**config.mk**
```make
export PLATFORM = asap7
export DESIGN_NAME = dmem_access_ctrl_flat
export DESIGN_NICKNAME = d
export VERILOG_FILES = /design/src/rtl/dmem_access_ctrl_if.sv /design/src/rtl/dmem_access_ctrl.sv /design/src/flat_wrapper.sv
export SDC_FILE = /design/constraint.sdc
export NUM_CORES = 1
export LEC_CHECK = 0
export BUFFER_PORTS_ARGS = -buffer_cell BUFx2_ASAP7_75t_R
export CAP_MARGIN = 30
export CORE_MARGIN = 2.5
export CORE_UTILIZATION = 25
export CORNER = TC
export CTS_CLUSTER_SIZE = 14
export DETAILED_ROUTE_END_ITERATION = 16
export MAX_ROUTING_LAYER = M5
export RECOVER_POWER = 25
export SLEW_MARGIN = 40
export SYNTH_ARGS = -nofsm -noshare
export SYNTH_HDL_FRONTEND = slang
export SYNTH_SLANG_ARGS = --single-unit
```
**constraint.sdc**
```tcl
# times in ps, capacitances in fF
create_clock -name clk -period 730 [get_ports clk]
set_input_delay 36.5 -clock clk [delete_from_list [all_inputs] [get_ports clk]]
set_output_delay 36.5 -clock clk [all_outputs]
set_load 1 [all_outputs]
```
**src/rtl/dmem_access_ctrl_if.sv**
```systemverilog
// Bus bundle between the CPU load/store port, dmem_access_ctrl and the word-wide DataMemory.
// slave = the controller's view; master = the CPU plus memory side.
interface dmem_access_ctrl_if;
    // Handshake: a request transfers on a rising edge where req_valid && req_ready;
    // req_ready is high only when idle, and resp_valid is a one-cycle pulse with no backpressure.
    logic        req_valid;
    logic        req_ready;
    logic        req_write;
    logic [2:0]  req_size;
    logic [31:0] req_addr;
    logic [31:0] req_wdata;
    logic        resp_valid;
    logic [31:0] resp_rdata;
    logic        resp_err;
    logic [31:0] mem_access_addr;
    logic [31:0] mem_in;
    logic        mem_write_en;
    logic        mem_read_en;
    logic [2:0]  mem_data_size;
    logic [31:0] mem_out;

    modport slave (
        input  req_valid, req_write, req_size, req_addr, req_wdata, mem_out,
        output req_ready, resp_valid, resp_rdata, resp_err,
               mem_access_addr, mem_in, mem_write_en, mem_read_en, mem_data_size
    );

    modport master (
        output req_valid, req_write, req_size, req_addr, req_wdata, mem_out,
        input  req_ready, resp_valid, resp_rdata, resp_err,
               mem_access_addr, mem_in, mem_write_en, mem_read_en, mem_data_size
    );
endinterface

```
**src/rtl/dmem_access_ctrl.sv**
```systemverilog
// Turns byte/half/word CPU loads and stores into whole-word DataMemory cycles (RMW for sub-word stores).
// Define MISALIGNED_SPLIT_EN to split word-crossing accesses; otherwise they are rejected with resp_err.
module dmem_access_ctrl #(
    parameter int ADDR_BITS = 7
) (
    input  logic             clk,
    input  logic             rst_n,
    dmem_access_ctrl_if.slave bus,
    output logic [2:0]       dbg_state
);
    localparam int WB = ADDR_BITS - 2;

    typedef enum logic [2:0] {
        IDLE = 3'd0,
        RD0  = 3'd1,
        RD1  = 3'd2,
        WR0  = 3'd3,
        WR1  = 3'd4,
        RESP = 3'd5
    } state_t;

    state_t        state;
    logic [1:0]    off_q;
    logic [1:0]    kind_q;    // 0 byte, 1 half, 2 word
    logic          sign_q;
    logic          write_q;
    logic          span_q;
    logic [WB-1:0] w0_q;
    logic [31:0]   wdata_q;
    logic [31:0]   buf0;
    logic [31:0]   buf1;
    logic          resp_valid_q;
    logic [31:0]   resp_rdata_q;
    logic          resp_err_q;

    // Incoming request decode (only meaningful in IDLE).
    logic [1:0] in_kind;
    logic       in_sign;
    logic [1:0] in_off;
    logic [2:0] in_n;
    logic       in_span;
    logic       in_reject;

    always_comb begin
        in_kind = 2'd2;
        in_sign = 1'b0;
        case (bus.req_size)
            3'b000:  begin in_kind = 2'd0; in_sign = 1'b1; end
            3'b001:  begin in_kind = 2'd1; in_sign = 1'b1; end
            3'b100:  in_kind = 2'd0;
            3'b101:  in_kind = 2'd1;
            default: in_kind = 2'd2;
        endcase
    end

    assign in_off  = bus.req_addr[1:0];
    assign in_n    = (in_kind == 2'd0) ? 3'd1 : (in_kind == 2'd1) ? 3'd2 : 3'd4;
    assign in_span = ({1'b0, in_off} + in_n) > 3'd4;
`ifdef MISALIGNED_SPLIT_EN
    assign in_reject = 1'b0;
`else
    assign in_reject = in_span;
`endif

    logic [WB-1:0] w1;
    assign w1 = w0_q + WB'(1);

    // Load path: the word being read this cycle comes straight from mem_out.
    logic [31:0] rd0;
    logic [31:0] rd1;
    logic [63:0] pair;
    logic [31:0] raw;
    logic [31:0] load_result;

    assign rd0  = (state == RD0) ? bus.mem_out : buf0;
    assign rd1  = (state == RD1) ? bus.mem_out : buf1;
    assign pair = {rd1, rd0} >> {off_q, 3'b000};
    assign raw  = pair[31:0];

    always_comb begin
        case (kind_q)
            2'd0:    load_result = sign_q ? {{24{raw[7]}}, raw[7:0]} : {24'd0, raw[7:0]};
            2'd1:    load_result = sign_q ? {{16{raw[15]}}, raw[15:0]} : {16'd0, raw[15:0]};
            default: load_result = raw;
        endcase
    end

    // Store path: data and byte mask laid across the two-word window starting at word0.
    logic [3:0]  byte_mask;
    logic [7:0]  wide_mask;
    logic [63:0] wide_data;

    assign byte_mask = (kind_q == 2'd0) ? 4'b0001 : (kind_q == 2'd1) ? 4'b0011 : 4'b1111;
    assign wide_mask = {4'd0, byte_mask} << off_q;
    assign wide_data = {32'd0, wdata_q} << {off_q, 3'b000};

    function automatic logic [31:0] merge_bytes(input logic [31:0] old_w, input logic [31:0] new_w,
                                                input logic [3:0] m);
        logic [31:0] r;
        for (int i = 0; i < 4; i++) begin
            r[8*i +: 8] = m[i] ? new_w[8*i +: 8] : old_w[8*i +: 8];
        end
        return r;
    endfunction

    // Memory-side outputs are a pure decode of the registered state and latched request.
    logic          rd_en;
    logic          wr_en;
    logic [WB-1:0] cur_word;
    logic [31:0]   cur_in;

    always_comb begin
        rd_en    = 1'b0;
        wr_en    = 1'b0;
        cur_word = w0_q;
        cur_in   = 32'd0;
        case (state)
            RD0: rd_en = 1'b1;
            RD1: begin rd_en = 1'b1; cur_word = w1; end
            WR0: begin
                wr_en  = 1'b1;
                cur_in = merge_bytes(buf0, wide_data[31:0], wide_mask[3:0]);
            end
            WR1: begin
                wr_en    = 1'b1;
                cur_word = w1;
                cur_in   = merge_bytes(buf1, wide_data[63:32], wide_mask[7:4]);
            end
            default: ;
        endcase
    end

    assign bus.mem_read_en     = rd_en;
    assign bus.mem_write_en    = wr_en & rst_n;
    assign bus.mem_access_addr = (rd_en | wr_en) ? {{(30 - WB){1'b0}}, cur_word, 2'b00} : 32'd0;
    assign bus.mem_in          = cur_in;
    assign bus.mem_data_size   = 3'b010;
    assign bus.req_ready       = (state == IDLE);
    assign bus.resp_valid      = resp_valid_q;
    assign bus.resp_rdata      = resp_rdata_q;
    assign bus.resp_err        = resp_err_q;
    assign dbg_state           = state;

    always_ff @(posedge clk) begin
        if (!rst_n) begin
            state        <= IDLE;
            off_q        <= 2'd0;
            kind_q       <= 2'd0;
            sign_q       <= 1'b0;
            write_q      <= 1'b0;
            span_q       <= 1'b0;
            w0_q         <= '0;
            wdata_q      <= 32'd0;
            buf0         <= 32'd0;
            buf1         <= 32'd0;
            resp_valid_q <= 1'b0;
            resp_rdata_q <= 32'd0;
            resp_err_q   <= 1'b0;
        end else begin
            resp_valid_q <= 1'b0;
            resp_rdata_q <= 32'd0;
            resp_err_q   <= 1'b0;
            case (state)
                IDLE: begin
                    if (bus.req_valid) begin
                        off_q   <= in_off;
                        kind_q  <= in_kind;
                        sign_q  <= in_sign;
                        write_q <= bus.req_write;
                        span_q  <= in_span;
                        w0_q    <= bus.req_addr[ADDR_BITS-1:2];
                        wdata_q <= bus.req_wdata;
                        if (in_reject) begin
                            state        <= RESP;
                            resp_valid_q <= 1'b1;
                            resp_err_q   <= 1'b1;
                        end else if (bus.req_write && in_off == 2'd0 && in_kind == 2'd2) begin
                            state <= WR0;
                        end else begin
                            state <= RD0;
                        end
                    end
                end
                RD0: begin
                    buf0 <= bus.mem_out;
                    if (span_q) begin
                        state <= RD1;
                    end else if (write_q) begin
                        state <= WR0;
                    end else begin
                        state        <= RESP;
                        resp_valid_q <= 1'b1;
                        resp_rdata_q <= load_result;
                    end
                end
                RD1: begin
                    buf1 <= bus.mem_out;
                    if (write_q) begin
                        state <= WR0;
                    end else begin
                        state        <= RESP;
                        resp_valid_q <= 1'b1;
                        resp_rdata_q <= load_result;
                    end
                end
                WR0: begin
                    if (span_q) begin
                        state <= WR1;
                    end else begin
                        state        <= RESP;
                        resp_valid_q <= 1'b1;
                    end
                end
                WR1: begin
                    state        <= RESP;
                    resp_valid_q <= 1'b1;
                end
                default: state <= IDLE;
            endcase
        end
    end

    logic unused_bits;
    assign unused_bits = ^{bus.req_addr[31:ADDR_BITS], pair[63:32]};
endmodule

```
**src/flat_wrapper.sv**
```systemverilog
// flat-port wrapper written by rule: the top's interface ports become plain ports
module dmem_access_ctrl_flat 
#(
    parameter int ADDR_BITS = 7
)
  (clk, rst_n, dbg_state, bus_req_valid, bus_req_write, bus_req_size, bus_req_addr, bus_req_wdata, bus_mem_out, bus_req_ready, bus_resp_valid, bus_resp_rdata, bus_resp_err, bus_mem_access_addr, bus_mem_in, bus_mem_write_en, bus_mem_read_en, bus_mem_data_size);
  dmem_access_ctrl_if bus_i ();
  input  logic clk;
  input  logic rst_n;
  output logic [2:0] dbg_state;
  input wire logic [$bits(bus_i.req_valid)-1:0] bus_req_valid;
  input wire logic [$bits(bus_i.req_write)-1:0] bus_req_write;
  input wire logic [$bits(bus_i.req_size)-1:0] bus_req_size;
  input wire logic [$bits(bus_i.req_addr)-1:0] bus_req_addr;
  input wire logic [$bits(bus_i.req_wdata)-1:0] bus_req_wdata;
  input wire logic [$bits(bus_i.mem_out)-1:0] bus_mem_out;
  output wire logic [$bits(bus_i.req_ready)-1:0] bus_req_ready;
  output wire logic [$bits(bus_i.resp_valid)-1:0] bus_resp_valid;
  output wire logic [$bits(bus_i.resp_rdata)-1:0] bus_resp_rdata;
  output wire logic [$bits(bus_i.resp_err)-1:0] bus_resp_err;
  output wire logic [$bits(bus_i.mem_access_addr)-1:0] bus_mem_access_addr;
  output wire logic [$bits(bus_i.mem_in)-1:0] bus_mem_in;
  output wire logic [$bits(bus_i.mem_write_en)-1:0] bus_mem_write_en;
  output wire logic [$bits(bus_i.mem_read_en)-1:0] bus_mem_read_en;
  output wire logic [$bits(bus_i.mem_data_size)-1:0] bus_mem_data_size;
  assign bus_i.req_valid = bus_req_valid;
  assign bus_i.req_write = bus_req_write;
  assign bus_i.req_size = bus_req_size;
  assign bus_i.req_addr = bus_req_addr;
  assign bus_i.req_wdata = bus_req_wdata;
  assign bus_i.mem_out = bus_mem_out;
  assign bus_req_ready = bus_i.req_ready;
  assign bus_resp_valid = bus_i.resp_valid;
  assign bus_resp_rdata = bus_i.resp_rdata;
  assign bus_resp_err = bus_i.resp_err;
  assign bus_mem_access_addr = bus_i.mem_access_addr;
  assign bus_mem_in = bus_i.mem_in;
  assign bus_mem_write_en = bus_i.mem_write_en;
  assign bus_mem_read_en = bus_i.mem_read_en;
  assign bus_mem_data_size = bus_i.mem_data_size;
  dmem_access_ctrl #(.ADDR_BITS(ADDR_BITS)) u_core (.clk(clk), .rst_n(rst_n), .bus(bus_i), .dbg_state(dbg_state));
endmodule
```
==> run_results.csv, run 1 <==
group,metric,value,unit
cells_and_area,nNetsFinal,1453,
clocking,clk_pin_slew,14,ps
logic_synthesis,avgSynthCellArea,0.117,sq um
cells_and_area,fillCellCount,2559,
worst_setup_path,critPathMaxFanout,32,
sta,finalCriticalPeriod,603,ps
logic_synthesis,seq_area_frac_synth,30.1,%
drt,wl_m3,1980,um
sta,drv_slew,0,
global_routing,grt_pass1_vias,10100,
global_routing,grt_max_degree,74,
floorplan,pin_count,210,
placed_design,dp_cells,1441,
logic_synthesis,synth.top_cell.area_share,30.1,%
floorplan,rows,87,
drt,avgRoutedWirePerCell,3.04,um
logic_synthesis,synth_compound_area_share,36.1,%
global_routing,gr-usage-m4,3.22,%
power,cellLeakagePower,158,nW
sta,worst_hold_slack,0.875,ps
logic_synthesis,synthCells,1199,
sta,fin_ws,127,ps
logic_synthesis,synth_xor_area_share,0.342,%
sta,rsz0062_at_grt,"no",
logic_synthesis,synth_top_flop_cell,"DFFHQNx1",
drt,firstDrtPassIters,4,
drt,vias,11500,
drt,vias_per_cell,7.51,
sta,slew_headroom,17.8,%
sta,tightest_slew,263,ps
clocking,cts_root_buffer,"BUFx8",
logic_synthesis,yosysMostFrequentCell,"DFFHQNx1",
power,finalPower,0.929,mW
clocking,cts_tree,"done",
worst_setup_path,required,694,ps
logic_synthesis,yosys_warnings,1,
logic_synthesis,synthesis.area,141,sq um
worst_hold_path,hold_class,"input port to register",
clocking,h-tree-depth,4,
logic_synthesis,ys_seq_elements,145,
status,status,"finished, final reports clean",
drt,antenna_left,0,
clocking,cts.sinks,145,
worst_setup_path,arrival,566,ps
logic_synthesis,synth_common_cells,"145 x DFFHQNx1, 144 x AO21x1, 126 x BUFx2, 126 x OA211x2, 114 x NAND2x1",
global_routing,grt_first_pass_wirelength,6540,um
global_routing,grtUsageTotal,8.52,%
drt,route.m4.wl,577,um
power,power_density,5670,mW/mm^2
global_routing,grtUsagem3,11.6,%
drt,route.detailed.drc,0,
logic_synthesis,synth_area_leaders,"DFFHQNx1 30%, OA211x2 10%, AO21x1 9.0%, NAND2x1 7.1%, AND2x2 6.7%",
placed_design,hpwl,3580,um
cells_and_area,syn2layout_area_growth,16.6,%
worst_setup_path,critPathKind,"register to primary output",
global_routing,top_usage_layer,"M2",
clocking,cts_setup_buffers,0,
drt,drtIter0Drc,315,
logic_synthesis,yosys.area_share.adder,0,%
clocking,cts-buffers-inserted,17,
placed_design,dpl_worst_slack,215,ps
cells_and_area,multi_input_comb_area,82.8,sq um
sta,setup_viol,0,
logic_synthesis,synth-simple-area-share,22.5,%
logic_synthesis,synth_largest_area_cell,"DFFHQNx1",
sta,period_share,82.6,%
sta,max_freq,1660,MHz
sta,finClkSkew,13.1,ps
logic_synthesis,synth_comb_area_leader,"compound AO/OA/AOI/OAI gates",
cells_and_area,num_antenna_cells,0,
power,peakVddDrop,1600,uV
floorplan,die_x,28.7,um
clocking,clk_latency,86,ps
clocking,clk_path_buf_depth,2,
sta,hold_viol,0,
global_routing,grt_overflow_total,0,
floorplan,dieHeight,28.7,um
cells_and_area,stdcell_count,1536,
cells_and_area,seqCellArea,42.3,sq um
global_routing,globalRoutem2Util,15.2,%
worst_setup_path,start_kind,"register",
floorplan,floorplan.die_area,824,sq um
logic_synthesis,ys_types,34,
run,drv_cap,0,
drt,drt-m2-wl,1890,um
placed_design,portBuffers,154,
floorplan,start_util,25.3,%
floorplan,core_area,556,sq um
placed_design,globalplace.congestion,0.624,
clocking,ctsResizeCount,0,
drt,wirelength,4670,um
sta,setup_tns,0,ps
worst_setup_path,endpoint_kind,"primary output",
logic_synthesis,async_flop_share,0,%
cells_and_area,drive_gt1_share,47.7,%
[final timing paths]
path	end	from	slack, ps	cells past startpoint
setup / recovery	bus_mem_in[5]	u_core.dbg_state[1]	127	8
hold / removal	u_core.wdata_q[3]	bus_req_wdata[3]	0.9	3
setup reg to reg	u_core.bus.resp_rdata[18]	u_core.dbg_state[1]	156	10
hold reg to reg	u_core.buf0[12]	u_core.buf0[12]	72	2
[power breakdown]
part | switching [mW] | internal, mW
clock | 0.111 | 0.209
sequential | 0.0226 | 0.274
combinational | 0.163 | 0.150
[placed cells by master, fill, tap and decap left out, types with 2 or more instances in the layout]
cell / count
BUFx2: 224
AO21x1: 144
DFFHQNx1: 143
OA211x2: 126
NAND2x1: 114
INVx1: 107
AND2x2: 107
OA21x2: 88
NOR2x1: 52
OR3x1: 37
TIELOx1: 29
OA31x2: 25
AND3x1: 22
BUFx16f: 20
AOI211x1: 17
OR2x2: 15
AO32x1: 13
AO221x1: 11
AND4x1: 9
AOI21x1: 6
OA22x2: 6
BUFx6f: 6
BUFx3: 6
OAI21x1: 4
BUFx24: 4
BUFx4f: 4
BUFx10: 3
AOI22x1: 2
AO22x1: 2
INVx3: 2
XOR2x2: 2
INVx5: 2
[critical path: stages (launching register included)]
cell and delay [ps]:
DFFHQNx1 49, BUFx2 59, INVx1 123, AND3x1 73, BUFx4f 39, BUFx4f 29
OA211x2 41, AO21x1 31, BUFx2 25
[stage by stage]
stage,utilization [%],area [sq um]
floorplan,-,142
global placement,26.7,149
detailed placement,27.1,151
CTS,29.2,162
global route,29.5,164
finish,29.5,164
[per-layer routing]
layer | up-vias | share of wire (%)
M7 | - | 0
M6 | 0 | 0
M5 | 0 | 4.8
M4 | 129 | 12
M3 | 777 | 42
M2 | 6238 | 40
M1 | 4384 | -
[kinds of logic (layout without fill, tap and decap cells)]
group | after synthesis | after routing
buf+inv | 246 | 381
simple gates | 358 | 358
xor+xnor | 3 | 3
other cells | 2 | 30
compound gates | 445 | 445
flops | 145 | 145
[state kept, by name (all words and copies together) (netlist names)]
signal and flops:
u_core.buf0 32, u_core.buf1 32, u_core.bus.resp_err 1, u_core.bus.resp_rdata 32, u_core.bus.resp_valid 1, u_core.dbg_state 3
u_core.kind_q 2, u_core.off_q 2, u_core.sign_q 1, u_core.span_q 1, u_core.w0_q 5, u_core.wdata_q 32
u_core.write_q 1
[repair_timing]
item / in CTS / in global routing
endpoints found under the setup margin: 0 / 0
endpoints found under the hold margin: 57 / 4
hold buffers: 56 / 4
[final cells by class]
class                           count  area share [%]
Timing Repair Buffer              241            12.2
Inverter                          109            2.94
Tie cell                           30           0.801
Multi-Input combinational cell    806            50.5
Tap cell                          174            3.10
Clock inverter                      4           0.240
Clock buffer                       27            4.37
Sequential cell                   145            25.8
Power figures use the tool's default switching activity.
==> run 2: changes to the inputs <==
ABC_AREA = 1   (was not set)
clock period = 590 ps   (was 730 ps; I/O delays follow)
==> run 2 against run 1 <==
Effect of this change:
- critical path depth shrank 1
- synthesized area decreased by 6.4%
- via count is 6.1% lower
- worst hold slack gained 2.6 ps
==> run_results.csv, run 2 <==
group,metric,value,unit
status,status,"finished, final reports clean",
drt,drt-m2-wl,1850,um
logic_synthesis,ys_types,34,
worst_setup_path,arrival,481,ps
worst_setup_path,path_cells,"NAND2x1 > NOR2x1 > INVx1 > BUFx3 > AO21x1 > OAI21x1 > BUFx2",
drt,vias_per_cell,7.19,
clocking,cts_root_buffer,"BUFx8",
worst_hold_path,hold_class,"input port to register",
sta,setup_viol,0,
floorplan,floorplan.die_area,780,sq um
cells_and_area,nNetsFinal,1427,
clocking,h-tree-depth,4,
logic_synthesis,async_flop_share,0,%
worst_setup_path,required,561,ps
logic_synthesis,avgSynthCellArea,0.120,sq um
power,peakVddDrop,2360,uV
power,cellLeakagePower,146,nW
drt,firstDrtPassIters,3,
logic_synthesis,ys_seq_elements,145,
global_routing,grtUsageTotal,8.67,%
worst_setup_path,critPathKind,"register to primary output",
floorplan,dieHeight,27.9,um
sta,setup_tns,0,ps
drt,top_layer_used,"M5",
clocking,cts.sinks,145,
logic_synthesis,synth_common_cells,"145 x DFFHQNx1, 134 x AO21x1, 123 x NOR2x1",
run,drv_cap,0,
clocking,clk_latency,81,ps
floorplan,start_util,25.3,%
sta,slew_headroom,22.3,%
placed_design,hpwl,3410,um
worst_setup_path,critPathMaxStageDelay,93,ps
worst_setup_path,critPathTopFamily,"buffers and inverters",
global_routing,grt_pass1_vias,9639,
sta,tightest_slew,249,ps
drt,vias,10800,
placed_design,placed_area,142,sq um
sta,hold_viol,0,
drt,antenna_left,0,
drt,route.detailed.drc,0,
clocking,clk_pin_slew,13,ps
placed_design,portBuffers,154,
sta,period_share,86.6,%
clocking,cts-buffers-inserted,17,
worst_setup_path,endpoint_kind,"primary output",
logic_synthesis,synth_area_leaders,"DFFHQNx1 32%, OAI21x1 10%, AO21x1 8.9%, NOR2x1 8.2%, AOI21x1 7.4%",
sta,fin_ws,79.4,ps
cells_and_area,final_common_cell,"BUFx2",
cells_and_area,design_area,159,sq um
placed_design,globalplace.congestion,0.631,
worst_setup_path,cpMaxStageDelayCell,"INVx1",
logic_synthesis,yosys_warnings,1,
global_routing,grt_first_pass_wirelength,6320,um
sta,drv_slew,0,
logic_synthesis,synth_largest_area_cell,"DFFHQNx1",
clocking,clk_path_buf_depth,2,
global_routing,grt_overflow_total,0,
worst_setup_path,start_kind,"register",
worst_setup_path,crit_buf_inv,3,
drt,wirelength,4450,um
sta,max_freq,1960,MHz
placed_design,dpl_worst_slack,156,ps
floorplan,rows,84,
logic_synthesis,seq_area_frac_synth,32.1,%
drt,drtIter0Drc,192,
power,power_density,7010,mW/mm^2
clocking,cts_tree,"done",
floorplan,pin_count,210,
logic_synthesis,synthesis.area,132,sq um
drt,route.m4.wl,503,um
cells_and_area,syn2layout_area_growth,20.7,%
logic_synthesis,synth_top_flop_cell,"DFFHQNx1",
floorplan,core_area,519,sq um
sta,finalCriticalPeriod,511,ps
worst_setup_path,critPathMaxFanout,20,
drt,avgRoutedWirePerCell,2.96,um
logic_synthesis,synthCells,1092,
drt,wl_m3,1960,um
floorplan,die_x,27.9,um
cells_and_area,num_antenna_cells,0,
cells_and_area,drive_gt1_share,37.2,%
global_routing,grt_max_degree,75,
sta,rsz0062_at_grt,"no",
cells_and_area,layout_common_cells,"266 x BUFx2, 143 x DFFHQNx1, 134 x AO21x1, 125 x NOR2x1, 118 x OAI21x1",
cells_and_area,final_util,30.6,%
logic_synthesis,synth.top_cell.area_share,32.1,%
power,finalPower,1.11,mW
logic_synthesis,yosysMostFrequentCell,"DFFHQNx1",
sta,finClkSkew,6.58,ps
[run 2: through the flow]
stage | instances | hold WS (ps)
detailed placement | 1356 | 56.3
global placement | 1356 | 55.4
floorplan | 1120 | 39.6
finish | 1505 | 3.44
global route | 1505 | 0.0743
CTS | 1497 | 1.33
[run 2: worst paths after layout]
path	start	end	slack [ps]	cells after the start
worst max-delay path	u_core.dbg_state[1]	bus_mem_in[11]	79	7
worst max register to register	u_core.dbg_state[2]	u_core.bus.resp_rdata[11]	116	9
worst min register to register	u_core.buf1[24]	u_core.buf1[24]	56	1
worst min-delay path	bus_mem_out[31]	u_core.buf1[31]	3	3
[run 2: cells by family (layout without fill, tap and decap cells)]
| group | Yosys count | count (layout) | synth area share [%] |
|---|---|---|---|
| buf+inv | 189 | 406 | 9.29 |
| flops | 145 | 145 | 32.1 |
| simple gates | 286 | 286 | 19.6 |
| other cells | 2 | 30 | 0.0665 |
| compound gates | 470 | 470 | 38.9 |
[run 2: layout make-up]
type	count	area (sq um)
Sequential cell	145	42.3
Clock inverter	9	1.08
Multi-Input combinational cell	756	76.8
Timing Repair Buffer	288	22.3
Fill cell	2481	361
Tap cell	168	4.90
Tie cell	30	1.31
Inverter	86	3.91
Clock buffer	23	6.09
[run 2: tightest hold or removal path, stage by stage]
cell     delay (ps)
BUFx2            15
BUFx2            20
OA211x2          31
[run 2: repair_timing]
action / in CTS / in global routing
endpoints found under the hold margin: 88 / 0
hold buffers: 109 / 0
gates resized for setup: 0 / 0
setup buffers: 0 / 0
[run 2: where the power goes]
group	internal (mW)	switching, mW
registers	0.345	0.0353
clock network	0.223	0.144
logic	0.144	0.222
[run 2: metal layers]
layer | GRT usage (%) | vias to the layer above
M4 | 2.98 | 118
M3 | 12.1 | 701
M1 | - | 4098
M6 | - | 0
M7 | - | -
M2 | 15.8 | 5904
M5 | 1.68 | 0
==> run 3: changes to the inputs <==
ABC_AREA = not set   (was 1)
==> run 3 against run 2 <==
Effect of this change:
- routed wire length is 5.4% higher
- cell count is 4.7% higher
- core utilization is 0.82 points lower
- critical endpoint is now bus_mem_in[22]
==> run_results.csv, run 3 (same netlist as run 1, synthesis figures left out) <==
group,metric,value,unit
floorplan,dieHeight,28.7,um
global_routing,grt_overflow_total,0,
clocking,cts-buffers-inserted,17,
sta,finClkSkew,6.73,ps
global_routing,grt_first_pass_wirelength,6570,um
drt,vias,11800,
drt,wirelength,4690,um
worst_setup_path,critPathMaxFanout,42,
clocking,clk_path_buf_depth,2,
worst_setup_path,critPathMaxStageDelay,103,ps
cells_and_area,final_common_cell,"BUFx2",
worst_setup_path,required,561,ps
sta,hold_viol,0,
clocking,clk_pin_slew,13,ps
placed_design,placed_area,150,sq um
floorplan,pin_count,210,
placed_design,globalplace.congestion,0.640,
power,power_density,6870,mW/mm^2
drt,vias_per_cell,7.46,
sta,drv_slew,0,
clocking,cts_tree,"done",
sta,setup_viol,0,
status,status,"finished, final reports clean",
sta,setup_tns,0,ps
drt,route.detailed.drc,0,
worst_setup_path,r2r-start,"u_core.dbg_state[2]",
floorplan,floorplan.die_area,824,sq um
drt,avgRoutedWirePerCell,2.98,um
clocking,cts_root_buffer,"BUFx8",
placed_design,hpwl,3540,um
worst_setup_path,arrival,504,ps
worst_setup_path,path_cells,"INVx2 > BUFx3 > AND2x2 > NOR2x1 > AO21x1 > AO32x1 > BUFx2",
cells_and_area,syn2layout_area_growth,17.6,%
sta,slew_headroom,23.2,%
sta,worst_hold_slack,2.91,ps
clocking,ctsResizeCount,0,
global_routing,grtUsageTotal,8.52,%
global_routing,grt_max_degree,78,
cells_and_area,nNetsFinal,1494,
clocking,cts.sinks,145,
sta,finalCriticalPeriod,533,ps
floorplan,core_area,556,sq um
worst_hold_path,hold_class,"input port to register",
cells_and_area,layout_common_cells,"263 x BUFx2, 144 x AO21x1, 143 x DFFHQNx1, 126 x OA211x2, 114 x NAND2x1",
worst_setup_path,start_kind,"register",
worst_setup_path,startpoint,"u_core.off_q[0]",
drt,drtIter0Drc,254,
sta,tightest_slew,246,ps
clocking,clk_latency,81,ps
drt,antenna_left,0,
worst_setup_path,cpMaxStageDelayCell,"DFFHQNx3",
run,drv_cap,0,
power,cellLeakagePower,157,nW
sta,max_freq,1880,MHz
power,finalPower,1.13,mW
placed_design,portBuffers,154,
floorplan,start_util,25.3,%
cells_and_area,num_antenna_cells,0,
cells_and_area,drive_gt1_share,49.0,%
clocking,h-tree-depth,4,
worst_setup_path,critPathKind,"register to primary output",
worst_hold_path,min_from,"bus_req_wdata[7]",
global_routing,grt_pass1_vias,10200,
floorplan,rows,87,
worst_setup_path,endpoint_kind,"primary output",
drt,firstDrtPassIters,5,
sta,period_share,90.3,%
power,peakVddDrop,2560,uV
cells_and_area,fillCellCount,2685,
floorplan,die_x,28.7,um
sta,rsz0062_at_grt,"no",
cells_and_area,design_area,165,sq um
-- run 3: worst max-delay path: cells and delay by family (launching register included) --
family                 cells  cell delay, ps
buffers and inverters      3             161
and+or+nand+nor            2              88
AOI/OAI and AO/OA          2              60
DFF                        1             103
-- run 3: worst paths after layout --
check                                                  to  slack, ps  depth (start not counted)
worst max-delay path                       bus_mem_in[22]         57                          7
worst min-delay path                    u_core.wdata_q[7]          3                          3
worst max register to register  u_core.bus.resp_rdata[18]        100                          7
worst min register to register            u_core.buf0[12]         73                          2
-- run 3: what timing repair did --
item / 4_1_cts / 5_1_grt
endpoints found under the hold margin: 81 / 1
setup buffers: 0 / 0
hold buffers: 104 / 1
-- run 3: final cells by class --
class / instances / area, sq um / share of cell area [%]
Tap cell: 174 / 5.07 / 3.07
Tie cell: 30 / 1.31 / 0.794
Inverter: 109 / 4.78 / 2.89
Sequential cell: 145 / 42.3 / 25.6
Clock buffer: 21 / 6.46 / 3.91
Multi-Input combinational cell: 806 / 82.8 / 50.1
Clock inverter: 9 / 1.04 / 0.627
Timing Repair Buffer: 282 / 21.4 / 13.0
-- run 3: report_power, final --
group / leakage (nW) / switching (mW) / total (mW) / internal [mW]
combinational: 113 / 0.201 / 0.384 / 0.182
clock: 11.2 / 0.143 / 0.385 / 0.242
sequential: 32.4 / 0.0278 / 0.366 / 0.338
total: 157 / 0.372 / 1.13 / 0.762
-- run 3: stage by stage --
step / cells / setup slack, ps / util (%)
finish: 1576 / 57.0 / 29.7
global route: 1576 / 37.4 / 29.7
CTS: 1573 / 58.8 / 29.6
detailed placement: 1439 / 146 / 26.9
global placement: 1437 / 147 / 26.9
floorplan: 1227 / 282 / -
-- run 3: layer usage --
metal	vias up	GRT usage [%]	wire, um
M7	-	-	0
M6	0	-	0
M5	0	1.84	187
M4	138	2.94	545
M3	808	11.9	2040
M2	6349	15.3	1920
M1	4465	-	-
